`config.mk`:
```
export PLATFORM = asap7
export DESIGN_NAME = instr_encoder_flat
export DESIGN_NICKNAME = d
export VERILOG_FILES = /design/src/rtl/instr_encoder_if.sv /design/src/rtl/instr_encoder.sv /design/src/flat_wrapper.sv
export SDC_FILE = /design/constraint.sdc
export NUM_CORES = 1
export LEC_CHECK = 0
export BUFFER_PORTS_ARGS = -buffer_cell BUFx2_ASAP7_75t_R
export CAP_MARGIN = 20
export CELL_PAD_IN_SITES_DETAIL_PLACEMENT = 1
export CELL_PAD_IN_SITES_GLOBAL_PLACEMENT = 1
export CORE_ASPECT_RATIO = 1.4
export CORE_UTILIZATION = 48
export CORNER = WC
export CTS_BUF_LIST = BUFx8_ASAP7_75t_R
export DETAILED_ROUTE_END_ITERATION = 12
export PLACE_DENSITY_LB_ADDON = 0.1
export SETUP_SLACK_MARGIN = 50.0
export SLEW_MARGIN = 20
export SYNTH_ARGS = -nofsm -noshare
export SYNTH_HDL_FRONTEND = slang
export SYNTH_SLANG_ARGS = --single-unit
```
`constraint.sdc`:
```
# times in ps, capacitances in fF
create_clock -name clk -period 1390 [get_ports clk]
set_clock_uncertainty 5 [all_clocks]
set_input_delay 69.5 -clock clk [delete_from_list [all_inputs] [get_ports clk]]
set_output_delay 69.5 -clock clk [all_outputs]
set_load 2 [all_outputs]
```
`src/rtl/instr_encoder_if.sv`:
```
// instr_encoder_if: request, clear and instruction-word handshake bundle for instr_encoder.
interface instr_encoder_if;
   logic        clear;
   logic        req_valid;
   logic        req_ready;
   logic [2:0]  format;
   logic [4:0]  rd;
   logic [4:0]  rs1;
   logic [4:0]  rs2;
   logic [2:0]  funct3;
   logic        funct7b5;
   logic [31:0] imm;
   logic        word_valid;
   logic        word_ready;
   logic [31:0] instr;
   logic [9:0]  wr_addr;
   logic        error;
   modport master (
      output clear, req_valid, format, rd, rs1, rs2, funct3, funct7b5, imm, word_ready,
      input  req_ready, word_valid, instr, wr_addr, error
   );
   modport slave (
      input  clear, req_valid, format, rd, rs1, rs2, funct3, funct7b5, imm, word_ready,
      output req_ready, word_valid, instr, wr_addr, error
   );
endinterface

```
`src/rtl/instr_encoder.sv`:
```
// instr_encoder: turns one request into one RV32I word (two for the LI pseudo) with sequential write addresses.
module instr_encoder (
   input logic           clk,
   input logic           rst_n,
   instr_encoder_if.slave bus
);
   typedef enum logic [1:0] {IDLE, SEND, SEND_LUI, SEND_ADDI} state_t;
   state_t      state, next;
   logic [2:0]  fmt, f3;
   logic [4:0]  rd, rs1, rs2;
   logic        f7;
   logic [31:0] imm;
   logic [31:0] enc;
   logic [19:0] hi;
   logic        take, accept, bad;
   assign take           = bus.req_valid && bus.req_ready;
   assign bad            = bus.format == 3'd2 && bus.imm[0];
   assign accept         = bus.word_valid && bus.word_ready;
   assign bus.req_ready  = state == IDLE;
   assign bus.word_valid = state != IDLE;
   assign bus.instr      = bus.word_valid ? enc : '0;
   always_comb begin
      next = state;
      case (state)
         IDLE:     if (take) next = bus.format == 3'd7 ? SEND_LUI : bad ? IDLE : SEND;
         SEND:     if (accept) next = IDLE;
         SEND_LUI: if (accept) next = SEND_ADDI;
         default:  if (accept) next = IDLE;
      endcase
   end
   always_ff @(posedge clk or negedge rst_n)
      if (!rst_n) state <= IDLE;
      else state <= next;
   always_ff @(posedge clk or negedge rst_n)
      if (!rst_n) begin
         fmt <= '0;
         f3  <= '0;
         rd  <= '0;
         rs1 <= '0;
         rs2 <= '0;
         f7  <= 1'b0;
         imm <= '0;
      end else if (take) begin
         fmt <= bus.format;
         f3  <= bus.funct3;
         rd  <= bus.rd;
         rs1 <= bus.rs1;
         rs2 <= bus.rs2;
         f7  <= bus.funct7b5;
         imm <= bus.imm;
      end
   // Clear wins over an acceptance for the address, but never hides a same-cycle error
   always_ff @(posedge clk or negedge rst_n)
      if (!rst_n) begin
         bus.wr_addr <= '0;
         bus.error   <= 1'b0;
      end else begin
         bus.wr_addr <= bus.clear ? '0 : accept ? bus.wr_addr + 10'd1 : bus.wr_addr;
         bus.error   <= (bus.error && !bus.clear) || (take && bad);
      end
   // The lui upper field is pre-incremented so the sign-extended addi low part lands exactly
   assign hi = imm[31:12] + 20'(imm[11]);
   always_comb begin
      enc = '0;
      if (state == SEND_LUI) enc = {hi, rd, 7'b0110111};
      else if (state == SEND_ADDI) enc = {imm[11:0], rd, 3'b000, rd, 7'b0010011};
      else
         case (fmt)
            3'd0:    enc = {1'b0, f7, 5'b0, rs2, rs1, f3, rd, 7'b0110011};
            3'd1:    enc = (f3 == 3'b001 || f3 == 3'b101) ?
                           {1'b0, f7, 5'b0, imm[4:0], rs1, f3, rd, 7'b0010011} :
                           {imm[11:0], rs1, f3, rd, 7'b0010011};
            3'd2:    enc = {imm[12], imm[10:5], rs2, rs1, f3, imm[4:1], imm[11], 7'b1100011};
            3'd3:    enc = {imm[11:0], rs1, f3, rd, 7'b0000011};
            3'd4:    enc = {imm[11:5], rs2, rs1, f3, imm[4:0], 7'b0100011};
            3'd5:    enc = {imm[31:12], rd, 7'b0010111};
            default: enc = {imm[31:12], rd, 7'b0110111};
         endcase
   end
endmodule
```
`src/flat_wrapper.sv`:
```
// flat-port wrapper written by rule: the top's interface ports become plain ports
module instr_encoder_flat 
  (clk, rst_n, bus_clear, bus_req_valid, bus_format, bus_rd, bus_rs1, bus_rs2, bus_funct3, bus_funct7b5, bus_imm, bus_word_ready, bus_req_ready, bus_word_valid, bus_instr, bus_wr_addr, bus_error);
  instr_encoder_if bus_i ();
  input logic clk;
  input logic rst_n;
  input wire logic [$bits(bus_i.clear)-1:0] bus_clear;
  input wire logic [$bits(bus_i.req_valid)-1:0] bus_req_valid;
  input wire logic [$bits(bus_i.format)-1:0] bus_format;
  input wire logic [$bits(bus_i.rd)-1:0] bus_rd;
  input wire logic [$bits(bus_i.rs1)-1:0] bus_rs1;
  input wire logic [$bits(bus_i.rs2)-1:0] bus_rs2;
  input wire logic [$bits(bus_i.funct3)-1:0] bus_funct3;
  input wire logic [$bits(bus_i.funct7b5)-1:0] bus_funct7b5;
  input wire logic [$bits(bus_i.imm)-1:0] bus_imm;
  input wire logic [$bits(bus_i.word_ready)-1:0] bus_word_ready;
  output wire logic [$bits(bus_i.req_ready)-1:0] bus_req_ready;
  output wire logic [$bits(bus_i.word_valid)-1:0] bus_word_valid;
  output wire logic [$bits(bus_i.instr)-1:0] bus_instr;
  output wire logic [$bits(bus_i.wr_addr)-1:0] bus_wr_addr;
  output wire logic [$bits(bus_i.error)-1:0] bus_error;
  assign bus_i.clear = bus_clear;
  assign bus_i.req_valid = bus_req_valid;
  assign bus_i.format = bus_format;
  assign bus_i.rd = bus_rd;
  assign bus_i.rs1 = bus_rs1;
  assign bus_i.rs2 = bus_rs2;
  assign bus_i.funct3 = bus_funct3;
  assign bus_i.funct7b5 = bus_funct7b5;
  assign bus_i.imm = bus_imm;
  assign bus_i.word_ready = bus_word_ready;
  assign bus_req_ready = bus_i.req_ready;
  assign bus_word_valid = bus_i.word_valid;
  assign bus_instr = bus_i.instr;
  assign bus_wr_addr = bus_i.wr_addr;
  assign bus_error = bus_i.error;
  instr_encoder u_core (.clk(clk), .rst_n(rst_n), .bus(bus_i));
endmodule
```
==> reports/summary.txt, run 1 <==
Hold buffer count at cts = 0
Number of instances in the placed design = 703
# IOs = 104
Setup bufs post-CTS = 0
Maxcap violations = 0
Syn Area/Cell = 0.131 um2
Unrepaired setup endpoints after global routing = no
Sequential power share = 0.325
Post-synth cell types = 36
Post-synthesis xor/xnor area fraction = 0.0308
Max Slew Vio Count = 0
# clock sinks = 67
Power per Cell Area = 3740 nW/um2
Synth-to-Final Area Change = 19.6%
Top FF cell, synth = DFFASRHQNx1
WL/cell = 2.19 um
Hold Vio Cnt, Final = 0
Simple logic cell fraction of the synthesized area = 0.233
WS Path Type = flip-flop to primary output
RePlAce Congestion = 0.580
First-pass GRT wire length = 2460 um
Core area = 126 um2
DIE AREA = 180 um2
Dpl ws = 741 ps
WL final = 1570 um
CTS Buf Count = 9
Largest family of logic cells by synthesized area = compound AO/OA/AOI/OAI gates
M4 wire len = 123 um
Vias per cell = 6.78
Global Route Usage Sum = 0.108
Worst slew pin tran = 215 ps
Reg-to-Reg Start = u_core.state[1]
CP startpoint = u_core.imm[13]
Status = completed
Ys async rst share = 1.00
Seq cells post-synth = 67
Final critical-path required period = 731 ps
Setup slack after layout = 659 ps
Pleak = 735 nW
Clk slew on worst S/H paths = 22 ps
ANT nets after route = 0
IO buf count = 102
Hold crit path type = input port to flip-flop
# resized after CTS = 0
Worst slew margin = 0.328
Startpoint types = flip-flop
Combinational power share = 0.542
Post-synthesis compound-gate area fraction = 0.236
DR DRC count = 0
Vias post-DR = 4873
Internal = 0.164 mW
Hold Crit Start = bus_clear
Grt total ovfl = 0
Number of diodes = 0
Crit. End Element = primary output
First-pass iteration count of the detailed router = 4
Switching Share = 0.411
Die height = 15.5 um
Worst Path Arrival = 657 ps
Period Utilization, post-route = 0.526
Netlist Area Pre-Place = 62.4 um2
Row Count = 49
Total number of yosys warnings = 1
# H-tree levels = 3
Fillers = 998
Post-route insts no fill = 719
Adder-cell share of the synthesized area = 0
Syn Inst Count = 475
Post-DP HPWL = 1210 um
Final setup vio count = 0
Nets = 675
Sequential-to-total area share from yosys stat = 0.407
Starting Density = 0.493
CTS tree = done
Fmax = 1370 MHz
Worst skew pair latency = 75 ps
NetSw = 0.115 mW
VDD IR-drop max = 0.00105 V
Root Driver = BUFx8
WL M2 = 561 um
Largest net degree at the start of global routing = 38
Fin Setup TNS = 0 ps
M3 WL post-DR = 815 um
Vias in the first global route = 4814
Crit Path Max Fanout = 8
Crit path required time = 1316 ps
Iter 0 DRT Violations = 66
CTS max path bufs = 2
Clock network power share = 0.133
Layout cell share with drive strength beyond 1 = 0.346
Die boundary width = 11.6 um
routing by layer:
layer  track usage  share of wire  up-vias
M2           0.226           0.36     2682
M5          0.0417          0.046        0
M4          0.0275          0.078       72
M7               0              0        -
M1               -              -     1819
M3           0.229           0.52      300
M6               0              0        0
worst paths after layout:
kind | to | cells after the start | slack [ps]
worst max register to register | u_core.imm[4] | 6 | 853
max in group asynchronous | u_core.imm[21] | 2 | 1172
min in group asynchronous | u_core.bus.wr_addr[2] | 1 | 11
worst min-delay path | u_core.bus.error | 2 | 7
worst max-delay path | bus_instr[31] | 6 | 659
worst min register to register | u_core.bus.error | 1 | 82
power by group through the flow:
| stage | Combinational, mW | Sequential [mW] | Clock [mW] |
|---|---|---|---|
| 5_1_grt | 0.158 | 0.0921 | 0.0391 |
| 3_3_place_gp | 0.148 | 0.0905 | 0 |
| 6_report | 0.151 | 0.0907 | 0.0372 |
| 3_5_place_dp | 0.150 | 0.0911 | 0 |
| 2_1_floorplan | 0.131 | 0.0843 | 0 |
| 4_1_cts | 0.151 | 0.0905 | 0.0376 |
cells by family (layout without fill, tap and decap cells):
family / count (synthesis) / in the layout
AND/OR/NAND/NOR: 162 / 162
AO/OA/AOI/OAI: 142 / 142
buffers and inverters: 90 / 170
flip-flops: 67 / 67
XOR/XNOR: 12 / 12
other: 2 / 68
layout make-up:
type	count	area, um2	area share
Inverter	44	1.98	0.0266
Multi-Input combinational cell	316	31.1	0.417
Sequential cell	67	25.4	0.340
Tap cell	98	2.86	0.0383
Clock inverter	5	0.248	0.00332
Clock buffer	11	1.92	0.0258
Timing Repair Buffer	110	8.09	0.108
Tie cell	68	2.97	0.0399
registers in the layout, summed over array words and instances (netlist names), 2 cells and up:
| signal | count |
|---|---|
| u_core.imm | 32 |
| u_core.rd | 5 |
| u_core.rs2 | 5 |
| u_core.fmt | 3 |
| u_core.bus.wr_addr | 10 |
| u_core.state | 2 |
| u_core.f3 | 3 |
| u_core.rs1 | 5 |
placed cells by master (no fill, tap or decap), types with 9 or more instances in the layout:
| cell type | n |
|---|---|
| AND2x2 | 38 |
| OA21x2 | 13 |
| DFFASRHQNx1 | 67 |
| BUFx8 | 11 |
| BUFx2 | 107 |
| OR3x1 | 18 |
| OAI21x1 | 14 |
| AO21x1 | 71 |
| AND3x1 | 11 |
| INVx1 | 46 |
| OA211x2 | 9 |
| OR2x2 | 12 |
| NOR2x1 | 35 |
| AO32x1 | 19 |
| NAND2x1 | 32 |
| TIEHIx1 | 67 |
worst max-delay path: stages (launching register included):
cell and delay (ps):
DFFASRHQNx1 122, OR5x2 108, OR4x2 94, OR5x1 120
OR3x1 57, AO32x1 44, BUFx2 35
stage by stage:
step | hold slack, ps | util | total power [mW] | cell area [um2]
floorplan | 36.3 | - | 0.215 | 65.3
global placement | 77.8 | 0.571 | 0.239 | 72.2
detailed placement | 81.5 | 0.573 | 0.242 | 72.4
CTS | 5.68 | 0.590 | 0.279 | 74.6
global route | 3.58 | 0.590 | 0.289 | 74.6
finish | 6.62 | 0.590 | 0.279 | 74.6
Yosys cell counts, types with 5 or more instances:
| cell | n | area [um2] |
|---|---|---|
| AND2x2 | 38 | 3.32 |
| AND3x1 | 11 | 0.962 |
| AO21x1 | 71 | 6.21 |
| AO32x1 | 19 | 2.22 |
| BUFx2 | 37 | 2.70 |
| DFFASRHQNx1 | 67 | 25.4 |
| INVx1 | 43 | 1.88 |
| NAND2x1 | 32 | 2.80 |
| NOR2x1 | 35 | 3.06 |
| OA211x2 | 9 | 1.05 |
| OA21x2 | 13 | 1.33 |
| OAI21x1 | 14 | 1.63 |
| OAI22x1 | 8 | 1.17 |
| OR2x2 | 12 | 1.05 |
| OR3x1 | 18 | 1.57 |
| OR4x1 | 5 | 0.510 |
| XNOR2x2 | 8 | 1.28 |
Note: power is estimated with default switching activity, not from simulation.
==> run 2: changes to the inputs <==
--- a/config.mk
+++ b/config.mk
@@ -10,7 +10,7 @@
 export CELL_PAD_IN_SITES_DETAIL_PLACEMENT = 1
 export CELL_PAD_IN_SITES_GLOBAL_PLACEMENT = 1
 export CORE_ASPECT_RATIO = 1.4
-export CORE_UTILIZATION = 48
+export CORE_UTILIZATION = 40
 export CORNER = WC
 export CTS_BUF_LIST = BUFx8_ASAP7_75t_R
 export DETAILED_ROUTE_END_ITERATION = 12
==> constraint.sdc (replaced) <==
# times in ps, capacitances in fF
create_clock -name clk -period 625 [get_ports clk]
set_clock_uncertainty 5 [all_clocks]
set_input_delay 31.25 -clock clk [delete_from_list [all_inputs] [get_ports clk]]
set_output_delay 31.25 -clock clk [all_outputs]
set_load 2 [all_outputs]
==> run 2 against run 1 <==
  * Register-to-register slack worse by 760 ps
  * Global-route usage decreased by 1.3 points
  * Wire length is 3.7% higher
  * Largest power group unchanged
  * Combinational power grew 140%
  * Hold slack lost 3.5 ps
  * Highest routed layer unchanged
  * Sequential power rose by 110%
  * Sequential cell count did not move
  * Critical endpoint unchanged
  * Utilization shrank 6.8 points
==> reports/summary.txt, run 2 (synthesis gave the netlist of run 1 again) <==
First-pass iteration count of the detailed router = 4
CTS tree = done
Vias post-DR = 5133
Finished Cell Area = 79.8 um2
Clk slew on worst S/H paths = 23 ps
Final critical-path required period = 614 ps
WL final = 1630 um
Final setup vio count = 0
# IOs = 104
Crit Path Max Fanout = 7
Status = completed
Maxcap violations = 0
Die height = 16.8 um
Fmax = 1630 MHz
Worst Path Arrival = 578 ps
Worst skew pair latency = 76 ps
Global Route Usage Sum = 0.0948
Post-route insts no fill = 792
Unrepaired setup endpoints after global routing = yes
R2R Setup Slk = 97 ps
Synth-to-Final Area Change = 27.9%
Period Utilization, post-route = 0.982
Largest registers ranked by flip-flop count = u_core.imm x32, u_core.bus.wr_addr x10
Pwr Total = 0.636 mW
Largest net degree at the start of global routing = 67
Power per Cell Area = 7980 nW/um2
Number of instances in the placed design = 722
GR Util M4 = 0.0245
WL/cell = 2.06 um
Root Driver = BUFx8
Largest Register = u_core.imm
First-pass GRT wire length = 2580 um
DIE AREA = 211 um2
VDD IR-drop max = 0.00274 V
Worst slew pin tran = 232 ps
Post-DP Area = 73.4 um2
CTS Buf Count = 9
Starting Density = 0.408
Nets = 738
Max reg flops = 32
Post-DP HPWL = 1230 um
Number of diodes = 0
CTS max path bufs = 2
Hold crit path type = input port to flip-flop
Hold Vio Cnt, Final = 0
Pleak = 814 nW
Most used routing layer = M2
Die boundary width = 12.6 um
IO buf count = 102
ANT nets after route = 0
WS Path Type = flip-flop to primary output
Grt total ovfl = 0
Vias per cell = 6.48
# clock sinks = 67
Commonest non-fill, non-tap cell in the layout = BUFx2
Vias in the first global route = 5038
Startpoint types = flip-flop
GR Util M2 = 0.203
# H-tree levels = 3
RePlAce Congestion = 0.587
Crit. End Element = primary output
Most frequent cells in the layout = BUFx2, AO21x1, DFFASRHQNx1, TIEHIx1, INVx1
Core area = 153 um2
DR DRC count = 0
Worst slew margin = 0.274
Crit path required time = 589 ps
Max Slew Vio Count = 0
Fillers = 1177
Row Count = 54
Layout cell share with drive strength beyond 1 = 0.412
Iter 0 DRT Violations = 68
Grt M3 use = 0.201
==> run 2: per-layer routing <==
metal | part of all wire | wire (um)
M2 | 0.38 | 615
M3 | 0.51 | 839
M4 | 0.064 | 104
M5 | 0.044 | 71
M6 | 0 | 0
M7 | 0 | 0
==> run 2: worst max-delay path, cell delays in order (launching register included) <==
cell	delay (ps)
DFFASRHQNx1	92
OR5x2	96
OR4x2	77
OR5x2	107
OR3x1	50
AO32x1	45
BUFx3	31
==> run 2: report_power, final <==
| part | total, mW | internal, mW | switching (mW) | leakage (nW) |
|---|---|---|---|---|
| Sequential | 0.193 | 0.150 | 0.0423 | 150 |
| Clock | 0.0782 | 0.0409 | 0.0373 | 35.4 |
| Combinational | 0.366 | 0.183 | 0.182 | 629 |
==> run 2: metrics by stage <==
step / utilization / hold slack (ps) / worst slack [ps] / setup TNS (ps)
3_5_place_dp: 0.481 / 49.3 / 46.4 / 0
6_report: 0.522 / 3.12 / 11.2 / 0
5_1_grt: 0.522 / 0.322 / -1.13 / -1.52
4_1_cts: 0.518 / 2.00 / 5.99 / 0
2_1_floorplan: - / -2.00 / 53.7 / 0
3_3_place_gp: 0.481 / 49.6 / 51.5 / 0
==> run 2: repair_timing <==
action | 4_1_cts | 5_1_grt
pin swaps | 6 | 5
resized for setup | 8 | 4
setup buffers | 12 | 6
hold endpoints to repair | 80 | 0
setup endpoints to repair | 17 | 16
hold buffers | 36 | 0
==> run 2: cell type report <==
cell class / instances / area, um2 / share of cell area
Tap cell: 108 / 3.15 / 0.0395
Tie cell: 68 / 2.97 / 0.0373
Inverter: 44 / 2.00 / 0.0250
Clock buffer: 9 / 1.57 / 0.0197
Timing Repair Buffer: 173 / 13.1 / 0.164
Clock inverter: 7 / 0.437 / 0.00548
Sequential cell: 67 / 25.4 / 0.318
Multi-Input combinational cell: 316 / 31.2 / 0.391
==> run 2: path summary, 6_finish.rpt <==
path | startpoint | end | cells after the start
min in group asynchronous | rst_n | u_core.bus.wr_addr[3] | 2
min reg2reg | u_core.bus.error | u_core.bus.error | 1
max in group asynchronous | rst_n | u_core.state[1] | 3
max | u_core.imm[11] | bus_instr[31] | 6
min | bus_format[0] | u_core.bus.error | 3
max reg2reg | u_core.state[0] | u_core.imm[12] | 5
==> run 3: changes to the inputs <==
--- a/config.mk
+++ b/config.mk
@@ -5,11 +5,12 @@
 export SDC_FILE = /design/constraint.sdc
 export NUM_CORES = 1
 export LEC_CHECK = 0
+export ABC_CLOCK_PERIOD_IN_PS = 625
 export BUFFER_PORTS_ARGS = -buffer_cell BUFx2_ASAP7_75t_R
 export CAP_MARGIN = 20
 export CELL_PAD_IN_SITES_DETAIL_PLACEMENT = 1
 export CELL_PAD_IN_SITES_GLOBAL_PLACEMENT = 1
-export CORE_ASPECT_RATIO = 1.4
+export CORE_ASPECT_RATIO = 1.1
 export CORE_UTILIZATION = 40
 export CORNER = WC
 export CTS_BUF_LIST = BUFx8_ASAP7_75t_R
==> run 3 against run 2 <==
  * Wire length grew 0.37%
  * Count of clock-buffer cells in the layout is the same
  * Sequential cell count is the same
  * Critical path type unchanged
  * Highest routed layer unchanged
==> reports/summary.txt, run 3 (synthesis gave the netlist of run 1 again) <==
Worst Path Arrival = 575 ps
VDD IR-drop max = 0.00183 V
First-pass iteration count of the detailed router = 4
# H-tree levels = 3
Final critical-path required period = 612 ps
Grt M3 use = 0.200
Fillers = 1170
Largest registers ranked by flip-flop count = u_core.imm x32, u_core.bus.wr_addr x10
CTS Buf Count = 9
GR Util M2 = 0.210
Max reg flops = 32
Post-DP Area = 73.0 um2
Crit path required time = 589 ps
First-pass GRT wire length = 2520 um
Die height = 15.1 um
Vias post-DR = 5145
CTS max path bufs = 2
Vias per cell = 6.66
Core area = 154 um2
DIE AREA = 210 um2
Fin Setup TNS = 0 ps
Crit. End Element = primary output
WL final = 1640 um
Status = completed
WL/cell = 2.12 um
Clk slew on worst S/H paths = 21 ps
Maxcap violations = 0
Worst slew margin = 0.266
Hold crit path type = input port to async pin
Hold WS = 2.58 ps
Pleak = 808 nW
Finished Cell Area = 78.9 um2
Max Slew Vio Count = 0
Number of instances in the placed design = 709
Vias in the first global route = 5004
RePlAce Congestion = 0.588
Worst skew pair latency = 75 ps
Layout cell share with drive strength beyond 1 = 0.406
Largest net degree at the start of global routing = 60
Final setup vio count = 0
Die boundary width = 13.9 um
Iter 0 DRT Violations = 134
WS Path Type = flip-flop to primary output
Synth-to-Final Area Change = 26.5%
DR DRC count = 0
Row Count = 48
Number of diodes = 0
Unrepaired setup endpoints after global routing = yes
Most used routing layer = M2
Post-route insts no fill = 773
Crit Path Max Fanout = 6
Root Driver = BUFx8
GR Util M4 = 0.0260
Largest Register = u_core.imm
CP Buf/Inv Count = 1
Hold Vio Cnt, Final = 0
ANT nets after route = 0
Cell chain of the critical path = OR5x2, OR4x2, OR5x2, OR3x1, AO32x1, BUFx3
Starting Density = 0.405
Startpoint types = flip-flop
# IOs = 104
Nets = 735
# clock sinks = 67
IO buf count = 102
CTS tree = done
Most frequent cells in the layout = BUFx2, AO21x1, DFFASRHQNx1, TIEHIx1, INVx1
Crit path max-delay family = simple AND/OR/NAND/NOR gates
Power per Cell Area = 7970 nW/um2
Post-DP HPWL = 1220 um
Worst slew pin tran = 235 ps
Critical Path Slowest Stage Cell = OR5x2
Most common cell type on the critical path = OR5x2
Crit-path max cell delay = 107 ps
Grt total ovfl = 0
Fmax = 1630 MHz
Period Utilization, post-route = 0.979
Global Route Usage Sum = 0.0962
Commonest non-fill, non-tap cell in the layout = BUFx2
run 3: worst reg2reg max path, stage by stage (launching register included):
cell         delay [ps]
DFFASRHQNx1         149
BUFx2                88
AND3x1               58
BUFx2                87
AND2x2               60
AO21x1               29
run 3: metrics by stage:
step                      power (mW)   util  setup slack, ps
after floorplan                0.477      -             53.7
after CTS                      0.626  0.510             12.4
after global placement         0.539  0.474             55.4
after detailed placement       0.541  0.474             49.0
after global routing           0.654  0.513             1.44
final                          0.629  0.513             13.3
run 3: final timing paths:
| kind | from | to | slack, ps | cells past startpoint |
|---|---|---|---|---|
| setup / recovery | u_core.imm[15] | bus_instr[31] | 13 | 6 |
| hold / removal | rst_n | u_core.bus.wr_addr[2] | 3 | 2 |
| setup reg to reg | u_core.state[0] | u_core.imm[21] | 117 | 5 |
| hold reg to reg | u_core.f7 | u_core.f7 | 101 | 2 |
| max in group asynchronous | rst_n | u_core.imm[0] | 442 | 3 |
| min in group clk | bus_rs1[1] | u_core.rs1[1] | 6 | 3 |
run 3: cell type report:
| type | count | area [um2] | share of cell area |
|---|---|---|---|
| Clock buffer | 9 | 1.57 | 0.0200 |
| Clock inverter | 3 | 0.146 | 0.00185 |
| Inverter | 44 | 2.00 | 0.0253 |
| Multi-Input combinational cell | 316 | 31.2 | 0.395 |
| Sequential cell | 67 | 25.4 | 0.322 |
| Tap cell | 96 | 2.80 | 0.0355 |
| Tie cell | 68 | 2.97 | 0.0377 |
| Timing Repair Buffer | 170 | 12.8 | 0.163 |
run 3: layer usage:
layer / wire length (um) / vias to the layer above
M7: 0 / -
M6: 0 / 0
M5: 62 / 0
M4: 134 / 66
M3: 811 / 310
M2: 627 / 2834
M1: - / 1935
run 3: power by group:
part	total [mW]	switching (mW)	leakage (nW)	internal [mW]
sequential	0.194	0.0441	150	0.150
clock	0.0713	0.0324	31.1	0.0389
combinational	0.363	0.180	627	0.182
run 3: timing repair:
item / 4_1_cts / 5_1_grt
gates resized for setup: 6 / 9
setup endpoints to repair: 14 / 14
hold endpoints to repair: 73 / 0
hold buffers: 37 / 0
pin swaps: 4 / 9
setup buffers: 12 / 3
